$ cat src/rtl/bit_serializer.sv
// MSB-first parallel-to-serial converter with optional post-frame idle gap.
// Define SER_PARITY_EN to append an even-parity bit after data[0].
module bit_serializer #(
  parameter int WIDTH = 8,
  parameter int GAP   = 0
) (
  input  logic             clk,
  input  logic             clr,
  input  logic [WIDTH-1:0] data,
  input  logic             load,
  output logic             ready,
  output logic             sout,
  output logic             sout_valid,
  output logic             done
);

  localparam int CW = $clog2(WIDTH + 1);
  localparam logic [CW-1:0] LAST_BIT = CW'(WIDTH);
  localparam logic [3:0]    GAP_LAST = 4'((GAP > 0) ? GAP - 1 : 0);

  typedef enum logic [1:0] {
    IDLE  = 2'd0,
    SHIFT = 2'd1,
`ifdef SER_PARITY_EN
    PAR   = 2'd2,
`endif
    WAIT  = 2'd3
  } state_t;

  state_t          state;
  logic [WIDTH-1:0] sreg;
  logic [CW-1:0]    cnt;
  logic [3:0]       gcnt;
`ifdef SER_PARITY_EN
  logic             par_bit;
`endif

  assign ready = (state == IDLE);

  always_ff @(posedge clk or negedge clr) begin
    if (!clr) begin
      state      <= IDLE;
      sreg       <= '0;
      cnt        <= '0;
      gcnt       <= '0;
      sout       <= 1'b0;
      sout_valid <= 1'b0;
      done       <= 1'b0;
`ifdef SER_PARITY_EN
      par_bit    <= 1'b0;
`endif
    end else begin
      case (state)
        IDLE: begin
          if (load) begin
            // MSB goes out immediately; the register holds the remaining bits
            sreg       <= data << 1;
            sout       <= data[WIDTH-1];
            sout_valid <= 1'b1;
            done       <= 1'b0;
            cnt        <= CW'(1);
`ifdef SER_PARITY_EN
            par_bit    <= ^data;
`endif
            state      <= SHIFT;
          end
        end
        SHIFT: begin
          if (cnt == LAST_BIT) begin
            cnt <= '0;
`ifdef SER_PARITY_EN
            sout       <= par_bit;
            sout_valid <= 1'b1;
            done       <= 1'b1;
            state      <= PAR;
`else
            sout       <= 1'b0;
            sout_valid <= 1'b0;
            done       <= 1'b0;
            gcnt       <= '0;
            state      <= (GAP > 0) ? WAIT : IDLE;
`endif
          end else begin
            sout <= sreg[WIDTH-1];
            sreg <= sreg << 1;
            cnt  <= cnt + CW'(1);
`ifdef SER_PARITY_EN
            done <= 1'b0;
`else
            done <= (cnt == LAST_BIT - CW'(1));
`endif
          end
        end
`ifdef SER_PARITY_EN
        PAR: begin
          sout       <= 1'b0;
          sout_valid <= 1'b0;
          done       <= 1'b0;
          gcnt       <= '0;
          state      <= (GAP > 0) ? WAIT : IDLE;
        end
`endif
        WAIT: begin
          if (gcnt == GAP_LAST) state <= IDLE;
          else gcnt <= gcnt + 4'd1;
        end
        default: state <= IDLE;
      endcase
    end
  end

endmodule

$ cat config.mk
export PLATFORM = ihp-sg13g2
export DESIGN_NAME = bit_serializer
export DESIGN_NICKNAME = d
export VERILOG_FILES = /design/src/rtl/bit_serializer.sv
export SDC_FILE = /design/constraint.sdc
export NUM_CORES = 1
export LEC_CHECK = 0
export ABC_CLOCK_PERIOD_IN_PS = 1640
export BUFFER_PORTS_ARGS = -buffer_cell sg13g2_buf_2
export CORE_AREA = 18 18 81 84
export CTS_BUF_LIST = sg13g2_buf_4
export DETAILED_ROUTE_END_ITERATION = 16
export DIE_AREA = 0 0 99 102
export PLACE_DENSITY = 0.6
export SLEW_MARGIN = 20
export SYNTH_ARGS = -nofsm -noshare
export SYNTH_HDL_FRONTEND = slang
export SYNTH_SLANG_ARGS = --single-unit
export TNS_END_PERCENT = 50
$ cat constraint.sdc
create_clock -name clk -period 1.64 [get_ports clk]
set_input_delay 0.082 -clock clk [delete_from_list [all_inputs] [get_ports clk]]
set_output_delay 0.082 -clock clk [all_outputs]
set_load 0.01 [all_outputs]
==> impl_metrics.toml, run 1 <==
[run_status]
outcome = "complete, no violations"

[synth]
ys_types = 24
ys_seq_area_frac = 0.505
syn_inst = 83
yosys.area.top_type_share = 0.505
netlist_area_um2 = 1360
avgSynthCellArea_um2 = 16.4
ys_warn_count = 1
syn_nets = 94
yosysTopAreaCell = "dfrbpq_1"
ys_seq_elements = 14
synth.top_cells.by_area = "dfrbpq_1 (50%), nand3_1 (11%), o21ai_1 (7.3%)"
yosys.area_share.simple = 0.286
synth_comb_area_leader = "simple AND/OR/NAND/NOR gates"
synthXorXnorAreaFrac = 0.0214
synth_compound_area_frac = 0.144
synthMuxAreaShare = 0.0134

[global_routing]
grtUsagemetal2 = 0.102
grt_max_degree = 9
busiest_layer = "Metal2"
antenna_found_initial = 0
overflow = 0
grt_pass1_wl_um = 4250
grtUsagemetal4 = 0
grt_pass1_vias = 674
grt_usage = 0.0395
grtUsagemetal3 = 0.0602

[clock_network]
hold_buffers = 0
path_clk_slew_ns = 0.05
cts-root-buf = "buf_4"
cts_tree = "done"
cts_resized = 0
cts_buffer_depth = 2
numClockSinks = 14
cts_setup_buffers = 0
htreeDepth = 1
cts_made_buffers = 3
clk_latency_ns = 0.17

[final_layout]
mostFrequentLayoutCells = "nand3_1 (16), dfrbpq_1 (14), buf_2 (14)"
num_antenna_cells = 0
fin_area_um2 = 1530
layout.nets = 115
final_common_cell = "nand3_1"
drive_gt1_frac = 0.225
area_growth_pct = 13.0

[timing]
hold_viol = 0
slew_viol_final = 0
fmax_mhz = 1150
setup-violations-final = 0
relSlewSlack = 0.894
rsz0062_at_grt = "false"
tns_ns = 0
fanout_violations = 0
skew_ns = 0.00102
period_share = 0.530
min_period_ns = 0.869
worst_pin_slew_ns = 0.266

[hold_path]
hold_path_end = "sreg[5]"
hp-start = "data[4]"
hp-class = "in -> reg"
whs_path_depth = 3

[routing]
drt_iter0_drc = 48
firstDrtPassIters = 4
drtAntennaViolNets = 0
route.detailed.drc = 0
vias_per_cell = 6.42
wl_per_cell_um = 25.5
vias = 655
routed_wl_um = 2600

[pwr]
peakVddDrop_mv = 4.69
powerDensity_nw_per_um2 = 757
p_leak_nw = 159

[critical_path]
critPathKind = "reg -> reg"
cp.required_ns = 1.70
r2r_cells = 4
crit_path_max_fanout = 8
r2r-start = "sout_valid"
cp-start-kind = "flop"
startpoint = "sout_valid"
reg2reg_to = "sreg[6]"
cp-end-kind = "flop"
cp.arrival_ns = 0.93
rrSetupSlack_ns = 0.77

[floorplan]
num_io_pins = 15
coreArea_um2 = 4010
nWellTaps = 0
dieHeight_um = 102
core.rowCount = 17
initial_core_util = 0.339
die_area_um2 = 10100
die-width_um = 99

[placed_design]
dpl_cell_area_um2 = 1490
port_buffers = 14
dpl.hpwl_um = 1960
gp_congestion = 0.489

[flow_run]
cap_violations = 0
==> stage by stage <==
step           hold slack (ns)  instances  setup WS [ns]  total power, W   util
6_report                 0.102        102          0.771         0.00116  0.383
5_1_grt                 0.0954        102          0.688         0.00123  0.383
4_1_cts                 0.0988        102          0.772         0.00117  0.383
3_5_place_dp             0.281         99          0.798         0.00103  0.372
3_3_place_gp             0.278         99          0.825         0.00103  0.372
2_1_floorplan            0.179         83          0.913        0.000935      -
==> per-layer routing <==
metal   wire length [um]  vias up  share of wire
Metal1                 -      350              -
Metal2              1380      298           0.53
Metal3              1170        7           0.45
Metal4                48        0          0.018
Metal5                 0        -              0
==> cell families (layout without fill, tap and decap cells) <==
logic type      Yosys count  in the layout
buf+inv                   5             24
xor+xnor                  2              2
mux                       1              1
simple gates             41             41
compound gates           20             20
flops                    14             14
==> report_power, final <==
group          internal (W)  total, W  switching, W
Combinational      0.000142  0.000320      0.000178
Sequential         0.000628  0.000704     0.0000765
Clock             0.0000676  0.000137     0.0000697
==> Yosys cell counts, drive strengths merged <==
master	n
nand2b	1
dfrbpq	14
nand4	2
nand3	16
a21oi	2
nand2	5
or2	1
mux2	1
inv	3
nor2b	2
a21o	1
o21ai	11
or3	1
or4	1
buf	2
nor3	2
a22oi	6
xnor2	2
nor2	3
and2	7
==> registers in the layout, summed over array words and instances, names as in the netlist <==
register and cells:
done 1, sout 1, sout_valid 1, cnt 4, sreg 7
==> worst max-delay path by stage <==
stage                    to  cells past startpoint
detailed placement  sreg[2]                      4
finish              sreg[6]                      4
floorplan           sreg[1]                      4
CTS                   ready                      3
global placement    sreg[6]                      4
global route        sreg[6]                      3
==> cell type report <==
class                      count  area, um^2
fill                         266        2470
inverter                       3        18.1
timing repair buffer          18         156
sequential                    14         686
clock buffer                   3        43.5
multi-input combinational     64         631
==> critical path, stage by stage (launching register included) <==
cell and delay (ns):
dfrbpq_1 0.28, buf_1 0.19, and2_1 0.14, nand3_1 0.09
nand3_1 0.05
(Power assumes the default switching activity.)
==> run 2: changes to the inputs <==
--- a/config.mk
+++ b/config.mk
@@ -5,7 +5,7 @@
 export SDC_FILE = /design/constraint.sdc
 export NUM_CORES = 1
 export LEC_CHECK = 0
-export ABC_CLOCK_PERIOD_IN_PS = 1640
+export ABC_CLOCK_PERIOD_IN_PS = 800
 export BUFFER_PORTS_ARGS = -buffer_cell sg13g2_buf_2
 export CORE_AREA = 18 18 81 84
 export CTS_BUF_LIST = sg13g2_buf_4
==> constraint.sdc (replaced) <==
create_clock -name clk -period 0.8 [get_ports clk]
set_input_delay 0.04 -clock clk [delete_from_list [all_inputs] [get_ports clk]]
set_output_delay 0.04 -clock clk [all_outputs]
set_load 0.01 [all_outputs]
==> impl_metrics.toml, run 2 (synthesis results as in run 1) <==
[routing]
wl_per_cell_um = 22.6
drtAntennaViolNets = 0
vias_per_cell = 6.04
dr.max_layer_used = "Metal4"
routed_wl_um = 2580
wl_metal3_um = 1190
firstDrtPassIters = 4
vias = 688
drt_iter0_drc = 29
routed-wl-metal4_um = 7
route.detailed.drc = 0
drt-metal2-wl_um = 1380

[clock_network]
cts-root-buf = "buf_4"
htreeDepth = 1
cts_buffer_depth = 2
cts_made_buffers = 3
cts_tree = "done"
path_clk_slew_ns = 0.05
clk_latency_ns = 0.17
numClockSinks = 14

[pwr]
sw_frac_of_total = 0.275
p_clk_frac = 0.109
combPwrFrac = 0.332
powerDensity_nw_per_um2 = 1530
peakVddDrop_mv = 15.3
p_int_w = 0.00182
seqPwrFrac = 0.559
p_total_w = 0.00251
switchingPower_w = 0.000690
p_leak_nw = 154

[critical_path]
cpLargestDelayFamily = "simple AND/OR/NAND/NOR gates"
rrSetupSlack_ns = 0.03
critPathKind = "reg -> reg"
crit_chain = "nor2b_2 -> a21o_1 -> a21oi_1"
r2r-start = "cnt[3]"
cp.required_ns = 0.86
slowest_stage = "nor2b_2"
r2r_cells = 3
crit_path_max_fanout = 8
cp.arrival_ns = 0.83
cp-end-kind = "flop"
cp-start-kind = "flop"
worst_path_largest_cell_delay_ns = 0.23
reg2reg_to = "cnt[0]"
crit_buf_inv = 0

[final_layout]
area_growth_pct = 20.4
num_antenna_cells = 0
instances_no_fill = 114
largest_register = "sreg"
final_common_cell = "buf_2"
fin_area_um2 = 1640
largest_reg_flops = 7
top_regs = "sreg: 7 flops, cnt: 4 flops"
drive_gt1_frac = 0.263
mostFrequentLayoutCells = "buf_2 (17), nand3_1 (16), buf_1 (13)"
layout.nets = 127

[floorplan]
die-width_um = 99
die_area_um2 = 10100
num_io_pins = 15
coreArea_um2 = 4010
initial_core_util = 0.339
core.rowCount = 17
dieHeight_um = 102
nWellTaps = 0

[global_routing]
grt_usage = 0.0384
antenna_found_initial = 0
grt_max_degree = 9
grt_pass1_vias = 727
overflow = 0
grt_pass1_wl_um = 4230

[timing]
skew_ns = 0.000123
slew_viol_final = 0
min_period_ns = 0.773
hold_ws_ns = 0.0658
period_share = 0.966
setup-violations-final = 0
worst_pin_slew_ns = 0.183
fanout_violations = 0
fmax_mhz = 1290
hold_viol = 0
relSlewSlack = 0.927
rsz0062_at_grt = "true"

[hold_path]
hold_path_end = "sreg[6]"
hp-start = "data[5]"
whs_path_depth = 3
hp-class = "in -> reg"

[placed_design]
dpl.hpwl_um = 1980
port_buffers = 14
dp_cells = 107
gp_congestion = 0.489
dpl_cell_area_um2 = 1550

[flow_run]
cap_violations = 0

[run_status]
outcome = "complete, no violations"
-- run 2: changes by cell type in the layout (fill, tap and decap cells not counted) --
| cell | change |
|---|---|
| nor2b_2 | +1 |
| or2_1 | -1 |
| dfrbpq_1 | -2 |
| dfrbpq_2 | +2 |
| nor2b_1 | -1 |
| buf_2 | +3 |
| or2_2 | +1 |
| buf_1 | +9 |
-- run 2: power by group through the flow --
| stage | logic (W) | registers, W | clock network [W] |
|---|---|---|---|
| finish | 0.000832 | 0.00140 | 0.000274 |
| floorplan | 0.000485 | 0.00143 | 0 |
| detailed placement | 0.000773 | 0.00141 | 0 |
| global route | 0.000937 | 0.00143 | 0.000314 |
| CTS | 0.000783 | 0.00140 | 0.000287 |
| global placement | 0.000774 | 0.00140 | 0 |
-- run 2: stage by stage --
step	worst slack, ns	util	setup TNS (ns)
2_1_floorplan	0.0732	-	0
3_3_place_gp	0.0171	0.387	0
3_5_place_dp	0.0103	0.387	0
4_1_cts	0.00799	0.399	0
5_1_grt	-0.0179	0.408	-0.0594
6_report	0.0268	0.408	0
-- run 2: layout make-up --
class                      instances  area (um^2)
sequential                        14          689
multi-input combinational         64          637
clock buffer                       3         43.5
timing repair buffer              30          249
inverter                           3         18.1
fill                             266         2370
-- run 2: worst register-to-register path, stage delays in order (launching register included) --
cell and delay (ns):
dfrbpq_1 0.22, nor2b_2 0.23, a21o_1 0.16, a21oi_1 0.06
-- run 2: timing repair --
action	CTS	global route
setup endpoints to repair	2	12
hold buffers	0	0
endpoints found under the hold margin	0	0
setup buffers	0	4
gates resized for setup	2	4
pin swaps	0	4
-- run 2: worst max path at each step --
| stage | startpoint | end | cells past startpoint |
|---|---|---|---|
| final | cnt[3] | cnt[0] | 3 |
| after floorplan | sout_valid | sreg[1] | 4 |
| after CTS | sout_valid | ready | 3 |
| after global routing | cnt[0] | cnt[3] | 4 |
| after global placement | sout_valid | sreg[5] | 4 |
| after detailed placement | sout_valid | sreg[5] | 4 |
-- run 2: routing by layer --
metal / global-route usage / up-vias
Metal1: - / 376
Metal2: 0.0945 / 308
Metal3: 0.0621 / 4
Metal4: 0 / 0
Metal5: 0 / -
==> run 3: changes to the inputs <==
--- a/config.mk
+++ b/config.mk
@@ -7,11 +7,13 @@
 export LEC_CHECK = 0
 export ABC_CLOCK_PERIOD_IN_PS = 800
 export BUFFER_PORTS_ARGS = -buffer_cell sg13g2_buf_2
-export CORE_AREA = 18 18 81 84
+export CELL_PAD_IN_SITES_DETAIL_PLACEMENT = 0
+export CELL_PAD_IN_SITES_GLOBAL_PLACEMENT = 1
+export CORE_AREA = 20 20 83 86
 export CTS_BUF_LIST = sg13g2_buf_4
 export DETAILED_ROUTE_END_ITERATION = 16
-export DIE_AREA = 0 0 99 102
-export PLACE_DENSITY = 0.6
+export DIE_AREA = 0 0 103 106
+export PLACE_DENSITY = 0.71
 export SLEW_MARGIN = 20
 export SYNTH_ARGS = -nofsm -noshare
 export SYNTH_HDL_FRONTEND = slang
==> impl_metrics.toml, run 3 (synthesis results as in run 1) <==
[run_status]
outcome = "complete, no violations"

[critical_path]
slowest_stage = "dfrbpq_2"
crit_chain = "or2_2 -> o21ai_1 -> nand3_1"
critPathKind = "reg -> reg"
r2r_cells = 3
rrSetupSlack_ns = 0.05
r2r-start = "cnt[0]"
cp-start-kind = "flop"
reg2reg_to = "sreg[5]"
cp.arrival_ns = 0.80
cpLargestDelayFamily = "simple AND/OR/NAND/NOR gates"
cp-end-kind = "flop"
cp.required_ns = 0.85
worst_path_largest_cell_delay_ns = 0.21
crit_path_max_fanout = 8
crit_buf_inv = 0

[global_routing]
grt_usage = 0.0354
grt_pass1_vias = 717
grt_pass1_wl_um = 4270
overflow = 0
grt_max_degree = 9
antenna_found_initial = 0

[hold_path]
whs_path_depth = 3
hold_path_end = "sreg[3]"
hp-start = "data[2]"
hp-class = "in -> reg"

[final_layout]
largest_reg_flops = 7
drive_gt1_frac = 0.318
final_common_cell = "buf_2"
layout.nets = 123
mostFrequentLayoutCells = "buf_2 (18), nand3_1 (16), o21ai_1 (11)"
post-route-util = 0.433
instances_no_fill = 110
num_antenna_cells = 0
top_regs = "sreg: 7 flops, cnt: 4 flops"
area_growth_pct = 20.3
largest_register = "sreg"

[routing]
drt_iter0_drc = 52
routed-wl-metal4_um = 13
vias_per_cell = 5.98
routed_wl_um = 2630
wl_per_cell_um = 23.9
drtAntennaViolNets = 0
drt-metal2-wl_um = 1480
route.detailed.drc = 0
firstDrtPassIters = 4
wl_metal3_um = 1140
vias = 658

[timing]
skew_ns = 0.00324
setup-violations-final = 0
slew_viol_final = 0
period_share = 0.939
fanout_violations = 0
rsz0062_at_grt = "false"
fin_ws_ns = 0.0485
relSlewSlack = 0.930
fmax_mhz = 1330
min_period_ns = 0.752
worst_pin_slew_ns = 0.176
hold_viol = 0

[clock_network]
cts_tree = "done"
htreeDepth = 1
hold_buffers = 0
cts_buffer_depth = 2
numClockSinks = 14
cts-root-buf = "buf_4"
clk_latency_ns = 0.17
cts_made_buffers = 3
path_clk_slew_ns = 0.05

[pwr]
powerDensity_nw_per_um2 = 1550
p_total_w = 0.00254
p_leak_nw = 141
peakVddDrop_mv = 9.34

[placed_design]
dpl.hpwl_um = 2050
dp_cells = 106
port_buffers = 14
pre_cts_ws_ns = 0.00685
gp_congestion = 0.491

[floorplan]
num_io_pins = 15
initial_core_util = 0.360
die-width_um = 103
coreArea_um2 = 3770
dieHeight_um = 106
nWellTaps = 0
die_area_um2 = 10900
core.rowCount = 16

[flow_run]
cap_violations = 0
-- run 3: cell types whose count changed in the layout (fill, tap and decap cells not counted), sizes merged --
cell	delta
buf	-4
-- run 3: how the worst max path moves through the flow --
stage / slack (ns) / to / cells after the start / from
floorplan: 0.07 / sreg[1] / 4 / sout_valid
global placement: -0.001 / sreg[6] / 4 / sout_valid
detailed placement: 0.007 / sreg[5] / 4 / sout_valid
CTS: 0.01 / sreg[5] / 3 / cnt[1]
global route: 0.003 / sreg[2] / 4 / sout_valid
finish: 0.05 / sreg[5] / 3 / cnt[0]
-- run 3: final cells by class --
cell class | count | area (um^2)
fillers | 244 | 2140
flip-flops and latches | 14 | 695
multi-input cells | 64 | 633
repair buffers | 26 | 245
clock buffers | 3 | 43.5
inverters | 3 | 18.1
-- run 3: worst min-delay path, delay by kind of cell --
| kind | cells | cell delay [ns] |
|---|---|---|
| simple gates | 1 | 0.04 |
| buf+inv | 1 | 0.05 |
| compound gates | 1 | 0.05 |
-- run 3: power breakdown --
group / switching [W] / total (W) / internal (W)
clock: 0.000139 / 0.000278 / 0.000138
sequential: 0.000125 / 0.00143 / 0.00131
combinational: 0.000426 / 0.000831 / 0.000405
-- run 3: routing by layer --
layer	GRT usage	vias up	part of all wire
Metal4	0	0	0.0050
Metal5	0	-	0
Metal3	0.0527	4	0.43
Metal2	0.0956	285	0.56
Metal1	-	369	-
-- run 3: timing repair --
item,CTS,global route
pin swaps,0,2
endpoints found under the setup margin,4,11
setup buffers,0,1
gates resized for setup,1,7
-- run 3: through the flow --
step,TNS (ns),hold WS (ns),cell area [um^2]
after CTS,0,0.0609,1600
after global placement,-0.00134,0.238,1550
final,0,0.0633,1630
after detailed placement,0,0.240,1550
after floorplan,0,0.137,1360
after global routing,0,0.0594,1630
